File: config.mk
export PLATFORM = ihp-sg13g2
export DESIGN_NAME = fft_twiddle_agu
export DESIGN_NICKNAME = d
export VERILOG_FILES = /design/src/rtl/fft_twiddle_agu.sv
export SDC_FILE = /design/constraint.sdc
export NUM_CORES = 1
export LEC_CHECK = 0
export BUFFER_PORTS_ARGS = -buffer_cell sg13g2_buf_2
export CAP_MARGIN = 20
export CORE_MARGIN = 25
export CORE_UTILIZATION = 40
export CTS_CLUSTER_DIAMETER = 60
export DETAILED_ROUTE_END_ITERATION = 8
export PLACE_DENSITY = 0.67
export SLEW_MARGIN = 25
export SYNTH_ARGS = -nofsm -noshare
export SYNTH_HDL_FRONTEND = slang
export SYNTH_SLANG_ARGS = --single-unit
File: constraint.sdc
create_clock -name clk -period 1.21 [get_ports clk]
set_input_delay 0.242 -clock clk [delete_from_list [all_inputs] [get_ports clk]]
set_output_delay 0.242 -clock clk [all_outputs]
set_load 0.05 [all_outputs]
File: src/rtl/fft_twiddle_agu.sv
// Address/twiddle sequencer for the radix-2 in-place DIT FFT: walks every stage x butterfly and emits one descriptor per beat.
// Optional stage barrier (wait for stage_done_i between stages) is enabled by defining FFT_AGU_STAGE_BARRIER_EN.
module fft_twiddle_agu #(
    parameter int N     = 256,
    parameter int WIDTH = 16,
    localparam int LOG2N = $clog2(N),
    localparam int SW    = $clog2(LOG2N)
) (
    input  logic             clk,
    input  logic             rst,
    input  logic             start_i,
    input  logic             inv_i,
    output logic             busy_o,
    output logic             done_o,
    output logic [LOG2N-2:0] rom_addr_o,
    input  logic [WIDTH-1:0] rom_re_i,
    input  logic [WIDTH-1:0] rom_im_i,
    input  logic             stage_done_i,
    output logic             bf_valid_o,
    input  logic             bf_ready_i,
    output logic [LOG2N-1:0] bf_idx_a_o,
    output logic [LOG2N-1:0] bf_idx_b_o,
    output logic [WIDTH-1:0] bf_tw_re_o,
    output logic [WIDTH-1:0] bf_tw_im_o,
    output logic             bf_tw_unity_o,
    output logic [SW-1:0]    bf_stage_o,
    output logic             bf_last_stage_beat_o,
    output logic             bf_last_o
);

    typedef enum logic [1:0] {IDLE, RUN, WAIT_BAR, FLUSH} state_t;

    localparam logic [LOG2N-1:0] ONE    = LOG2N'(1);
    localparam logic [SW-1:0]    S_LAST = SW'(LOG2N - 1);
    localparam logic [LOG2N-2:0] J_LAST = '1;
    localparam logic [WIDTH-1:0] TW_MIN = {1'b1, {(WIDTH-1){1'b0}}};
    localparam logic [WIDTH-1:0] TW_MAX = {1'b0, {(WIDTH-1){1'b1}}};

    state_t            state;
    logic [SW-1:0]     s;
    logic [LOG2N-2:0]  j;
    logic              inv_q;

    logic [LOG2N-1:0]  j_ext, half_c, p_c, g_c, idx_a_c, idx_b_c;
    logic [SW:0]       s1_c;
    logic [LOG2N-2:0]  addr_c;
    logic [WIDTH-1:0]  tw_im_c;
    logic              inv_eff;
    logic              load_c;
    logic              xfer_c;

    always_comb begin
        j_ext   = {1'b0, j};
        s1_c    = {1'b0, s} + {{SW{1'b0}}, 1'b1};
        half_c  = ONE << s;
        p_c     = j_ext & (half_c - ONE);
        g_c     = j_ext >> s;
        idx_a_c = (g_c << s1_c) | p_c;
        idx_b_c = idx_a_c + half_c;
        addr_c  = p_c[LOG2N-2:0] << (S_LAST - s);
    end

    assign rom_addr_o = addr_c;

    // The beat loaded on start uses inv_i directly because inv_q is only latched on that same edge.
    always_comb begin
        inv_eff = (state == IDLE) ? inv_i : inv_q;
        tw_im_c = rom_im_i;
        if (inv_eff) begin
            if (rom_im_i == TW_MIN) tw_im_c = TW_MAX;
            else                    tw_im_c = -rom_im_i;
        end
    end

    // s and j are always zero in IDLE, so the start edge can load beat 0 straight away.
    assign xfer_c = bf_valid_o && bf_ready_i;
    assign load_c = ((state == RUN) && (!bf_valid_o || bf_ready_i)) ||
                    ((state == IDLE) && start_i);

`ifdef FFT_AGU_STAGE_BARRIER_EN
    logic bar_pend;
`else
    logic unused_stage_done;
    assign unused_stage_done = stage_done_i;
`endif

    always_ff @(posedge clk) begin
        if (rst) begin
            state                <= IDLE;
            s                    <= '0;
            j                    <= '0;
            inv_q                <= 1'b0;
            busy_o               <= 1'b0;
            done_o               <= 1'b0;
            bf_valid_o           <= 1'b0;
            bf_idx_a_o           <= '0;
            bf_idx_b_o           <= '0;
            bf_tw_re_o           <= '0;
            bf_tw_im_o           <= '0;
            bf_tw_unity_o        <= 1'b0;
            bf_stage_o           <= '0;
            bf_last_stage_beat_o <= 1'b0;
            bf_last_o            <= 1'b0;
`ifdef FFT_AGU_STAGE_BARRIER_EN
            bar_pend             <= 1'b0;
`endif
        end else begin
            done_o <= 1'b0;
            if (xfer_c) bf_valid_o <= 1'b0;

            if (load_c) begin
                bf_valid_o           <= 1'b1;
                bf_idx_a_o           <= idx_a_c;
                bf_idx_b_o           <= idx_b_c;
                bf_tw_re_o           <= rom_re_i;
                bf_tw_im_o           <= tw_im_c;
                bf_tw_unity_o        <= (addr_c == '0);
                bf_stage_o           <= s;
                bf_last_stage_beat_o <= (j == J_LAST);
                bf_last_o            <= (j == J_LAST) && (s == S_LAST);
                j                    <= j + 1'b1;
                if (j == J_LAST) s <= (s == S_LAST) ? '0 : s + 1'b1;
            end

            case (state)
                IDLE: begin
                    if (start_i) begin
                        inv_q  <= inv_i;
                        busy_o <= 1'b1;
                        state  <= RUN;
                    end
                end
                RUN: begin
                    if (load_c && (j == J_LAST)) begin
                        if (s == S_LAST) begin
                            state <= FLUSH;
                        end else begin
`ifdef FFT_AGU_STAGE_BARRIER_EN
                            state    <= WAIT_BAR;
                            bar_pend <= stage_done_i;
`endif
                        end
                    end
                end
`ifdef FFT_AGU_STAGE_BARRIER_EN
                WAIT_BAR: begin
                    if ((bar_pend || stage_done_i) && (!bf_valid_o || bf_ready_i)) begin
                        state    <= RUN;
                        bar_pend <= 1'b0;
                    end else if (stage_done_i) begin
                        bar_pend <= 1'b1;
                    end
                end
`endif
                FLUSH: begin
                    if (xfer_c) begin
                        done_o <= 1'b1;
                        busy_o <= 1'b0;
                        state  <= IDLE;
                    end
                end
                default: state <= IDLE;
            endcase
        end
    end

endmodule
# Word level (Yosys, flattened, before mapping)
# Index checks and enable logic that the tools add are counted.
# word_totals
reg_bits	70
inputBits	38
output_inout_bits	64
wordCells	69
# classes
addsub	7
n_eq_ne	9
shifts	4
mux	14
n_bitwise	3
reduce_logical	17
# ops
operator	n
2-to-1 mux 16 bit	2
== test 16 bit, second input constant	1
negation 16 bit	1
adder 8 bit	1
AND 7 x 8 -> 8 bit	1
2-to-1 mux 2 bit	4
bitwise OR 8 bit	1
<< shifter 1 x 3 -> 8 bit, first input constant	1
<< shifter 8 x 4 -> 8 bit	1
>> shifter 7 x 3 -> 8 bit	1
subtractor 8 x 1 -> 8 bit, second input constant	1
adder 7 x 1 -> 7 bit, second input constant	1
== test 7 bit, second input constant	1
zero test 7 bit	1
<< shifter 7 x 3 -> 7 bit	1
one-hot mux 2 bit (3 select lines)	1
logical AND 1 bit	5
2-to-1 mux 1 bit	5
adder 3 x 1 -> 4 bit, second input constant	1
inequality test 2 x 1 -> 1 bit, second input constant	2
inequality test 2 bit, second input constant	2
AND reduction 2 bit	2
AND reduction 4 bit	1
nonzero test 2 bit	2
13 further kinds	14

# Longest topological paths before layout
# Gate-level depths: netlist of the first run.
# depth
depth_word	7
depth_mapped	7
depth_no_buf	5

# Worst setup path before layout of the first run
# Ideal clock, no wire load.
# synth_path
path_type	register -> output
start	register s[1]
end	output rom_addr_o[3]
t_arrival_ns	1.039
t_required_ns	0.968
slack_ns	-0.071
stages_incl_launch_ff	5
n_path_buf	2
path_cell_list	dfrbpq_1 buf_1 buf_1 nor2_1 nor3_1
# synth_between
elab_chain_len	4
elab_cells_between_ends	5
classes_between	add/sub (2); shift (2); bitwise (1)
# synth_lines
element	line_no	text
from (decl)	40	logic [SW-1:0] s;
from (signal assigned)	122	if (j == J_LAST) s <= (s == S_LAST) ? '0 : s + 1'b1;
<< shifter 1 x 3 -> 8 bit	55	half_c = ONE << s;
subtractor 8 x 1 -> 8 bit	56	p_c = j_ext & (half_c - ONE);
AND 7 x 8 -> 8 bit	56	
<< shifter 7 x 3 -> 7 bit *	60	addr_c = p_c[LOG2N-2:0] << (S_LAST - s);
to (decl)	15	output logic [LOG2N-2:0] rom_addr_o,
# Mark *: on every way between the ends. The rest lies on a longest branch, timed or not.

# Final worst setup path of the first run
# layout_path
start	register s[0]
end	output rom_addr_o[6]
# The elaborated chain is that of the path after synthesis.

==> results of run 1 <==
## layer usage
layer / global-route usage (%) / vias up / routed length, microns
Metal1: - / 2005 / -
Metal2: 16.3 / 1651 / 8980
Metal3: 10.5 / 33 / 6810
Metal4: 0 / 0 / 120
Metal5: 0 / - / 0
## cell usage in the layout (no fill, tap or decap), types with 3 or more instances in the layout
master / n
nand3_1: 9
nor3_1: 11
buf_2: 110
mux2_2: 4
nand2_1: 69
nor3_2: 4
a22oi_1: 6
xnor2_1: 7
a21oi_1: 40
xor2_1: 15
nand3b_1: 3
a21oi_2: 12
and2_1: 5
a21o_1: 4
nor2b_1: 7
inv_1: 20
nand4_1: 6
nand2b_1: 7
dfrbpq_1: 63
o21ai_1: 43
or2_1: 3
buf_8: 31
buf_1: 70
nor2_1: 40
buf_4: 11
tiehi: 70
nor2_2: 4
dfrbpq_2: 7
a221oi_1: 3
mux2_1: 5
## layout make-up
type | instances | area share, %
timing repair buffer | 205 | 20.7
clock buffer | 17 | 4.05
multi-input combinational | 323 | 33.1
clock inverter | 10 | 0.563
sequential | 70 | 35.6
inverter | 12 | 0.713
tie | 70 | 5.25
## registers in the layout, summed over array words and instances (netlist names)
| name | flops |
|---|---|
| bf_idx_b_o | 8 |
| bf_idx_a_o | 8 |
| bf_last_o | 1 |
| s | 3 |
| j | 7 |
| done_o | 1 |
| bf_tw_unity_o | 1 |
| bf_valid_o | 1 |
| bf_last_stage_beat_o | 1 |
| bf_tw_im_o | 16 |
| inv_q | 1 |
| busy_o | 1 |
| bf_stage_o | 3 |
| bf_tw_re_o | 16 |
| state | 2 |
## cell families (layout without fill, tap and decap cells)
family / count (synthesis) / count (layout) / synth area share [%]
AOI/OAI and AO/OA: 108 / 108 / 15.6
xor gates and xnor gates: 22 / 22 / 4.60
buffers and inverters: 44 / 244 / 5.33
DFF: 70 / 70 / 49.4
muxes: 10 / 10 / 2.93
other: 1 / 70 / 0.104
and+or+nand+nor: 183 / 183 / 22.1
## stage by stage
| step | cell area [sq um] | utilization [%] | hold slack [ns] |
|---|---|---|---|
| finish | 9680 | 57.5 | 0.0825 |
| global route | 9680 | 57.5 | 0.0482 |
| CTS | 9470 | 56.2 | 0.0600 |
| detailed placement | 8770 | 52.1 | 0.287 |
| global placement | 8770 | 52.1 | 0.277 |
| floorplan | 7460 | - | 0.277 |
## power by group through the flow
stage               Sequential, W  Combinational, W  Clock (W)
global route              0.00336          0.000912    0.00185
floorplan                 0.00358          0.000318          0
finish                    0.00335          0.000835    0.00169
CTS                       0.00335          0.000811    0.00174
detailed placement        0.00338          0.000806          0
global placement          0.00337          0.000798          0
## repair_timing
item	CTS	global route
pin swaps	5	11
setup buffers	16	15
cloned	0	0
endpoints found under the setup margin	20	57
resized for setup	35	25
## worst register-to-register path, stage by stage, from the launching register on
cell and delay [ns]:
dfrbpq_2 0.23, buf_2 0.11, mux4_1 0.25, buf_1 0.09, nor3_2 0.06, nand2b_1 0.08, nand4_1 0.10, o21ai_1 0.12
## worst max-delay path by stage
stage,from,endpoint,cells after the start
after global placement,rom_im_i[1],bf_tw_im_o[14],6
after detailed placement,rom_im_i[1],bf_tw_im_o[11],7
after global routing,s[1],rom_addr_o[6],4
final,s[0],rom_addr_o[6],5
after CTS,s[0],rom_addr_o[4],5
after floorplan,s[0],rom_addr_o[6],4
==> run summary, run 1 <==
share of cells above drive strength 1: 27.3%
diode count: 0
Final ANT Viol Nets: 0
Int Pwr: 0.00463 W
Skew-Pair Late Insertion Delay: 0.33 ns
Logic pwr share: 14.2%
total negative setup slack: -0.940 ns
FF+latch area: 3440 sq um
total core area: 16,800 sq um
GRT Util Overall: 6.53%
largest stage delay on the critical path: 0.25 ns
sequential area share after synthesis: 49.4%
Ports: 102
Sw Ratio: 21.3%
Required @ worst endpoint: 0.97 ns
worst-path cell chain: buf_2 -> mux4_1 -> nor2_2 -> a21oi_2 -> buf_8
relative contribution of sequential cells to total power: 57.1%
status: finished, violations left
r2r endpoint: bf_tw_unity_o
TritonCTS Buffers: 17
Pwr Density: 607 nW/um^2
Critical Path AT: 1.13 ns
Tot Pwr: 0.00588 W
critical path's top delay family: multiplexers
routability cong.: 0.577
# port buffers: 100
critical path class: reg2out
Tightest Pin Transition: 0.192 ns
CTS Hold Bufs: 0
commonest register cell after synthesis: dfrbpq_1
Final Non-Filler Cells: 707
1st-iter DRT viols: 129
Gate Count Post-Synth: 438
die area: 33,000 sq um
Starting Density: 41.3%
Die Ht: 182 microns
Clk pwr share: 28.7%
r2r setup slk: 0.03 ns
R2R cell count: 7
GRT overflow: 0
clk buf depth: 2
Min Clock Period, post-route: 1.37 ns
Nets: 737
worst path buffer plus inverter count: 2
vias in the first global route: 3,866
Hold Startpoint: rom_re_i[12]
area of the mapped netlist: 6950 sq um
area of the multi-input gates: 3210 sq um
Layout Area Growth over Synthesis: 39.3%
Max-Cap Viols: 0
Fin Clk Skew: 0.00903 ns
failing checks: max-fanout violations, negative setup slack
Setup crit end kind: primary output
FF-to-FF Start: s[0]
Final Hold Violating Endpoints: 0
post-synth top area share: 49.4%
Routed WL per cell: 22.5 microns
initial antenna violation count: 0
via/cell ratio: 5.22
critical path launch point type: flop
Root Driver: buf_4
# Taps: 0
RSZ-0062 raised after global routing: yes
Worst Hold Path EP: bf_tw_re_o[12]
Worst-path clk slew: 0.03 ns
TritonRoute pass-1 iters: 4
switching power of the nets: 0.00125 W
hold crit path type: in2reg
FF+latch count, synth: 70
top-count cell post-synth: dfrbpq_1
htree depth: 4
Final Cycle Share: 113%
slew margin rel.: 92.3%
Post-DP HPWL: 12,700 microns
syn_area_per_cell: 15.9 sq um
Setup WS pre-CTS: -0.0879 ns
# DRC: 0
Inst Count DP: 656
via count: 3,689
CTS tree: done
max-fanout violation count: 1
leakage: 501 nW
Chip Width: 182 microns
# clock sinks: 70
CP max-delay cell: mux4_1
hold path depth: 3
leading area contributor after synthesis: dfrbpq_1
most area-consuming cells after synthesis: dfrbpq_1 (49%), nand2_1 (7.2%), o21ai_1 (5.6%), a21oi_1 (5.4%), nor2_1 (4.6%)
synth warn: 1
peak supply drop: 7.82 mV
Site Rows: 34
fin. max-slew vios: 0
final number of setup-violating endpoints: 7
Worst Path Max Fanout: 7
first-pass GRT wire length: 24,800 microns
Yosys cell types: 37
Layout fillers: 970
largest net degree at the start of global routing: 17
Commonest cells post-synth: dfrbpq_1 (70), nand2_1 (69), nor2_1 (44)
worst setup margin: -0.163 ns
fmax: 728 MHz
DRT Wirelength: 15,900 microns
Power figures use the tool's default switching activity.
==> inputs of run 2 (changes only) <==
- PLACE_DENSITY: 0.67 -> default
==> run 2 against run 1 <==
Net effect:
- the run still ends with max-fanout violations, negative setup slack unresolved
- count of clock-buffer cells in the layout unchanged
- maximum frequency decreased by 0.24%
- combinational power increased by 6.1%
- critical path depth increased by 1
- sequential power about the same
- sequential share of layout area decreased by 0.51 points
- utilization increased by 0.86 points
- design area increased by 1.5%
- final cell count increased by 1.4%
- power increased by 0.97%
==> run summary, run 2 (synthesized netlist as in run 1, its figures left out) <==
routed wl Metal3: 7010 microns (+2.9%)
DRT Metal2 WL: 9480 microns (+5.5%)
critical path launch point type: flop
crit path from: j[0]
Critical Path AT: 1.13 ns (about the same)
Final Cycle Share: 114% (+0.27 points)
Required @ worst endpoint: 0.97 ns (about the same)
# port buffers: 100 (unchanged)
Die Ht: 182 microns (unchanged)
via count: 3,848 (+4.3%)
1st-iter DRT viols: 258 (+100%)
Metal4 wire len: 753 microns (+530%)
Fin Hold WS: 0.0765 ns (-0.00595 ns)
DRT Wirelength: 17,300 microns (+8.5%)
routability cong.: 0.544 (-5.8%)
Fin Clk Skew: 0.00621 ns (-0.00281 ns)
failing checks: max-fanout violations, negative setup slack
Finished Cell Area: 9820 sq um (+1.5%)
TritonCTS Buffers: 17 (unchanged)
worst-path cell chain: buf_8 -> mux2_1 -> a22oi_1 -> buf_2 -> a21oi_2 -> buf_8
biggest regs: bf_tw_im_o x16, bf_tw_re_o x16
Skew-Pair Late Insertion Delay: 0.34 ns (about the same)
TritonRoute pass-1 iters: 4 (unchanged)
peak supply drop: 16.2 mV (+110%)
Nets: 747 (+1.4%)
Worst Path Max Fanout: 5 (-2)
Placed Instance Area: 8880 sq um (+1.3%)
FF-to-FF Start: j[0]
htree depth: 4 (unchanged)
# Taps: 0 (unchanged)
# DRC: 0 (unchanged)
Chip Width: 182 microns (unchanged)
initial antenna violation count: 0 (unchanged)
RSZ-0062 raised after global routing: yes
vias in the first global route: 3,840 (-0.67%)
GRT overflow: 0 (unchanged)
share of cells above drive strength 1: 27.8% (+0.46 points)
worst setup margin: -0.166 ns (-0.00327 ns)
Layout Area Growth over Synthesis: 41.4%
die area: 33,000 sq um (unchanged)
via/cell ratio: 5.37 (+2.9%)
commonest cells after routing, fill and taps aside: buf_2 (112), buf_1 (74), tiehi (70), nand2_1 (68), dfrbpq_1 (62)
critical path class: reg2out
fmax: 726 MHz (-0.24%)
status: finished, violations left
largest net degree at the start of global routing: 17 (unchanged)
Layout fillers: 942 (-2.9%)
clk buf depth: 2 (unchanged)
hold crit path type: in2reg
Setup crit end kind: primary output
Root Driver: buf_4
largest stage delay on the critical path: 0.19 ns (-0.06 ns)
Tightest Pin Transition: 0.228 ns (+0.0359 ns)
fin. max-slew vios: 0 (unchanged)
total negative setup slack: -0.941 ns (-0.000598 ns)
CP max-delay cell: dfrbpq_2
total core area: 16,800 sq um (unchanged)
CTS tree: done
# clock sinks: 70 (unchanged)
Routed WL per cell: 24.1 microns (+7.0%)
Post-DP HPWL: 13,600 microns (+6.7%)
Final Hold Violating Endpoints: 0 (unchanged)
first-pass GRT wire length: 26,300 microns (+5.8%)
Site Rows: 34 (unchanged)
Min Clock Period, post-route: 1.38 ns (+0.00327 ns)
most common cell after layout, fill and taps aside: buf_2
slew margin rel.: 90.9% (-1.4 points)
GRT Util Overall: 7.00% (+0.47 points)
most frequent CP cell: buf_8
leakage: 497 nW (-0.71%)
max-fanout violation count: 1 (unchanged)
Starting Density: 41.3% (unchanged)
Hold Startpoint: rom_re_i[10]
Ports: 102 (unchanged)
final number of setup-violating endpoints: 8 (+1)
Worst-path clk slew: 0.03 ns (about the same)
Final ANT Viol Nets: 0 (unchanged)
Max-Cap Viols: 0 (unchanged)
diode count: 0 (unchanged)
Pwr Density: 604 nW/um^2 (-0.52%)
==> run 2: final timing paths <==
kind | to | slack, ns | cells after the start
worst max-delay path | rom_addr_o[6] | -0.17 | 6
worst min-delay path | bf_tw_re_o[10] | 0.08 | 3
worst max register to register | bf_tw_unity_o | -0.12 | 12
worst min register to register | bf_tw_re_o[7] | 0.30 | 2
==> run 2: timing repair <==
action,CTS,global route
setup buffers,22,10
pin swaps,9,8
cloned,0,0
setup endpoints to repair,19,39
gates resized for setup,44,18
hold buffers,0,0
==> run 2: metrics by stage <==
stage	utilization [%]	power, W	setup slack [ns]	std cells
2_1_floorplan	-	0.00389	-0.0209	507
3_3_place_gp	52.7	0.00419	-0.0279	658
3_5_place_dp	52.7	0.00421	-0.196	659
4_1_cts	57.4	0.00596	-0.154	707
5_1_grt	58.3	0.00616	-0.235	717
6_report	58.3	0.00593	-0.166	717
==> run 2: critical path, delay by kind of cell, from the launching register on <==
kind,cells,cell delay [ns]
buffers and inverters,3,0.30
flip-flops,1,0.19
AO/OA/AOI/OAI,2,0.18
multiplexers,1,0.13
==> run 2: where the power goes <==
part	internal (W)	switching, W
registers	0.00330	0.0000505
clock network	0.00102	0.000676
logic	0.000336	0.000551
==> run 2: layer usage <==
metal | share of wire [%] | vias up | track usage [%]
Metal1 | - | 2028 | -
Metal5 | 0.14 | - | 0
Metal3 | 41 | 119 | 10.4
Metal4 | 4.4 | 2 | 0.0672
Metal2 | 55 | 1699 | 18.5
==> run 2: layout make-up <==
class                      count  area (sq um)  area share, %
clock buffer                  17           392           3.99
clock inverter                10          54.4          0.554
inverter                      12          72.6          0.739
multi-input combinational    323          3190           32.5
sequential                    70          3440           35.1
tie                           70           508           5.17
timing repair buffer         215          2160           22.0
==> inputs of run 3 (changes only) <==
- PLACE_DENSITY: default -> 0.71
- SLEW_MARGIN: 25 -> default
==> run 3 against run 2 <==
Net effect:
- the flow still finishes with violations (max-fanout violations, negative setup slack)
- register-to-register slack lost 0.03 ns
- non-clock buffer count decreased by 14
- maximum frequency is 1.1% lower
- critical path type unchanged
- clock skew is 0.0034 ns lower
- critical endpoint unchanged
- largest power group unchanged
==> run summary, run 3 (synthesized netlist as in run 1, its figures left out) <==
critical path class: reg2out
Nets: 733 (-1.9%)
largest stage delay on the critical path: 0.24 ns (+0.05 ns)
Layout fillers: 957 (+1.6%)
# clock sinks: 70 (unchanged)
most common cell after layout, fill and taps aside: buf_2
share of cells above drive strength 1: 26.7% (-1.0 points)
Root Driver: buf_4
Die Ht: 182 microns (unchanged)
final number of setup-violating endpoints: 10 (+2)
TritonRoute pass-1 iters: 4 (unchanged)
1st-iter DRT viols: 195 (-24%)
status: finished, violations left
Ports: 102 (unchanged)
commonest cells after routing, fill and taps aside: buf_2 (107), tiehi (70), nand2_1 (69), buf_1 (68), dfrbpq_1 (64)
largest net degree at the start of global routing: 17 (unchanged)
vias in the first global route: 3,766 (-1.9%)
Placed Instance Area: 8800 sq um (-0.98%)
Chip Width: 182 microns (unchanged)
fin. max-slew vios: 0 (unchanged)
Skew-Pair Late Insertion Delay: 0.33 ns (about the same)
CTS tree: done
Hold Startpoint: rom_re_i[13]
TritonCTS Buffers: 17 (unchanged)
Finished Cell Area: 9660 sq um (-1.7%)
Setup crit end kind: primary output
CP max-delay cell: dfrbpq_2
critical path launch point type: flop
FF+latch area: 3440 sq um (-0.11%)
Min Clock Period, post-route: 1.39 ns (+0.0152 ns)
Fin Hold WS: 0.0781 ns (+0.00154 ns)
failing checks: max-fanout violations, negative setup slack
Worst Path Max Fanout: 7 (+2)
# Taps: 0 (unchanged)
htree depth: 4 (unchanged)
peak supply drop: 9.49 mV (-42%)
Post-DP HPWL: 13,200 microns (-2.6%)
total negative setup slack: -1.01 ns (-0.0667 ns)
worst setup margin: -0.182 ns (-0.0152 ns)
worst-path cell chain: mux2_1 -> a22oi_1 -> a21oi_2 -> buf_8
clk buf depth: 2 (unchanged)
Final ANT Viol Nets: 0 (unchanged)
via count: 3,737 (-2.9%)
GRT overflow: 0 (unchanged)
R2R cell count: 13 (+1)
Site Rows: 34 (unchanged)
fmax: 719 MHz (-1.1%)
FF-to-FF Start: s[0]
Routed WL per cell: 23.5 microns (-2.3%)
Starting Density: 41.3% (unchanged)
Setup WS pre-CTS: -0.0602 ns (+0.136 ns)
hold path depth: 3 (unchanged)
Worst Hold Path EP: bf_tw_re_o[13]
Fin Clk Skew: 0.00284 ns (-0.00337 ns)
Pwr Density: 609 nW/um^2 (+0.80%)
Max-Cap Viols: 0 (unchanged)
hold crit path type: in2reg
RSZ-0062 raised after global routing: yes
# DRC: 0 (unchanged)
area of the multi-input gates: 3190 sq um (unchanged)
via/cell ratio: 5.32 (-0.95%)
biggest regs: bf_tw_im_o x16, bf_tw_re_o x16
Final Cycle Share: 115% (+1.3 points)
first-pass GRT wire length: 25,600 microns (-2.6%)
# port buffers: 100 (unchanged)
Final Hold Violating Endpoints: 0 (unchanged)
initial antenna violation count: 0 (unchanged)
Worst-path clk slew: 0.03 ns (about the same)
r2r endpoint: bf_tw_unity_o
Final Core Density: 57.3% (-0.97 points)
r2r setup slk: -0.15 ns (-0.03 ns)
slew margin rel.: 90.2% (-0.72 points)
Layout Area Growth over Synthesis: 39.0%
die area: 33,000 sq um (unchanged)
total core area: 16,800 sq um (unchanged)
routability cong.: 0.553 (+1.7%)
Required @ worst endpoint: 0.97 ns (about the same)
leakage: 506 nW (+1.7%)
diode count: 0 (unchanged)
Critical Path AT: 1.15 ns (+0.02 ns)
DRT Wirelength: 16,500 microns (-4.2%)
Tightest Pin Transition: 0.246 ns (+0.0179 ns)
GRT Util Overall: 6.79% (-0.21 points)
max-fanout violation count: 1 (unchanged)
## run 3: cell count changes in the layout (fill, tap and decap cells not counted), moves of 2 or more
cell | before | now
nor2_1 | 40 | 38
dfrbpq_2 | 8 | 6
buf_1 | 74 | 68
nor2_2 | 4 | 6
buf_2 | 112 | 107
dfrbpq_1 | 62 | 64
buf_4 | 12 | 9
## run 3: area by class of cell
type	count	share of cell area [%]
Clock buffer	17	4.06
Clock inverter	10	0.564
Inverter	12	0.695
Multi-Input combinational cell	323	33.0
Sequential cell	70	35.6
Tie cell	70	5.26
Timing Repair Buffer	201	20.8
## run 3: power breakdown
part | internal (W) | switching, W
Combinational | 0.000314 | 0.000541
Sequential | 0.00330 | 0.0000496
Clock | 0.00102 | 0.000657
## run 3: critical path, delay by kind of cell, from the launching register on
family / cells / cell delay, ns
AO/OA/AOI/OAI: 2 / 0.27
buffers and inverters: 1 / 0.10
flip-flops: 1 / 0.24
multiplexers: 1 / 0.20
## run 3: per-stage QoR
stage          instances  power (W)
6_report             703    0.00588
4_1_cts              696    0.00591
5_1_grt              703    0.00612
3_3_place_gp         653    0.00419
2_1_floorplan        507    0.00389
3_5_place_dp         653    0.00420
## run 3: how the worst max path moves through the flow
stage	startpoint	end	slack, ns	cells after the start
floorplan	s[0]	rom_addr_o[6]	-0.02	4
global placement	rom_im_i[1]	bf_tw_im_o[15]	-0.03	7
detailed placement	rom_im_i[1]	bf_tw_im_o[15]	-0.06	7
CTS	s[0]	rom_addr_o[4]	-0.17	5
global route	s[1]	rom_addr_o[6]	-0.26	4
finish	s[1]	rom_addr_o[6]	-0.18	4
## run 3: what timing repair did
item / in CTS / in global routing
pin swaps: 5 / 10
hold buffers: 0 / 0
setup endpoints to repair: 9 / 37
gates cloned: 0 / 0
resized for setup: 29 / 24
setup buffers: 17 / 7
## run 3: layer usage
metal / routed length [microns] / track usage (%)
Metal2: 8570 / 17.2
Metal3: 7370 / 10.7
Metal4: 586 / 0.0134
Metal5: 0 / 0
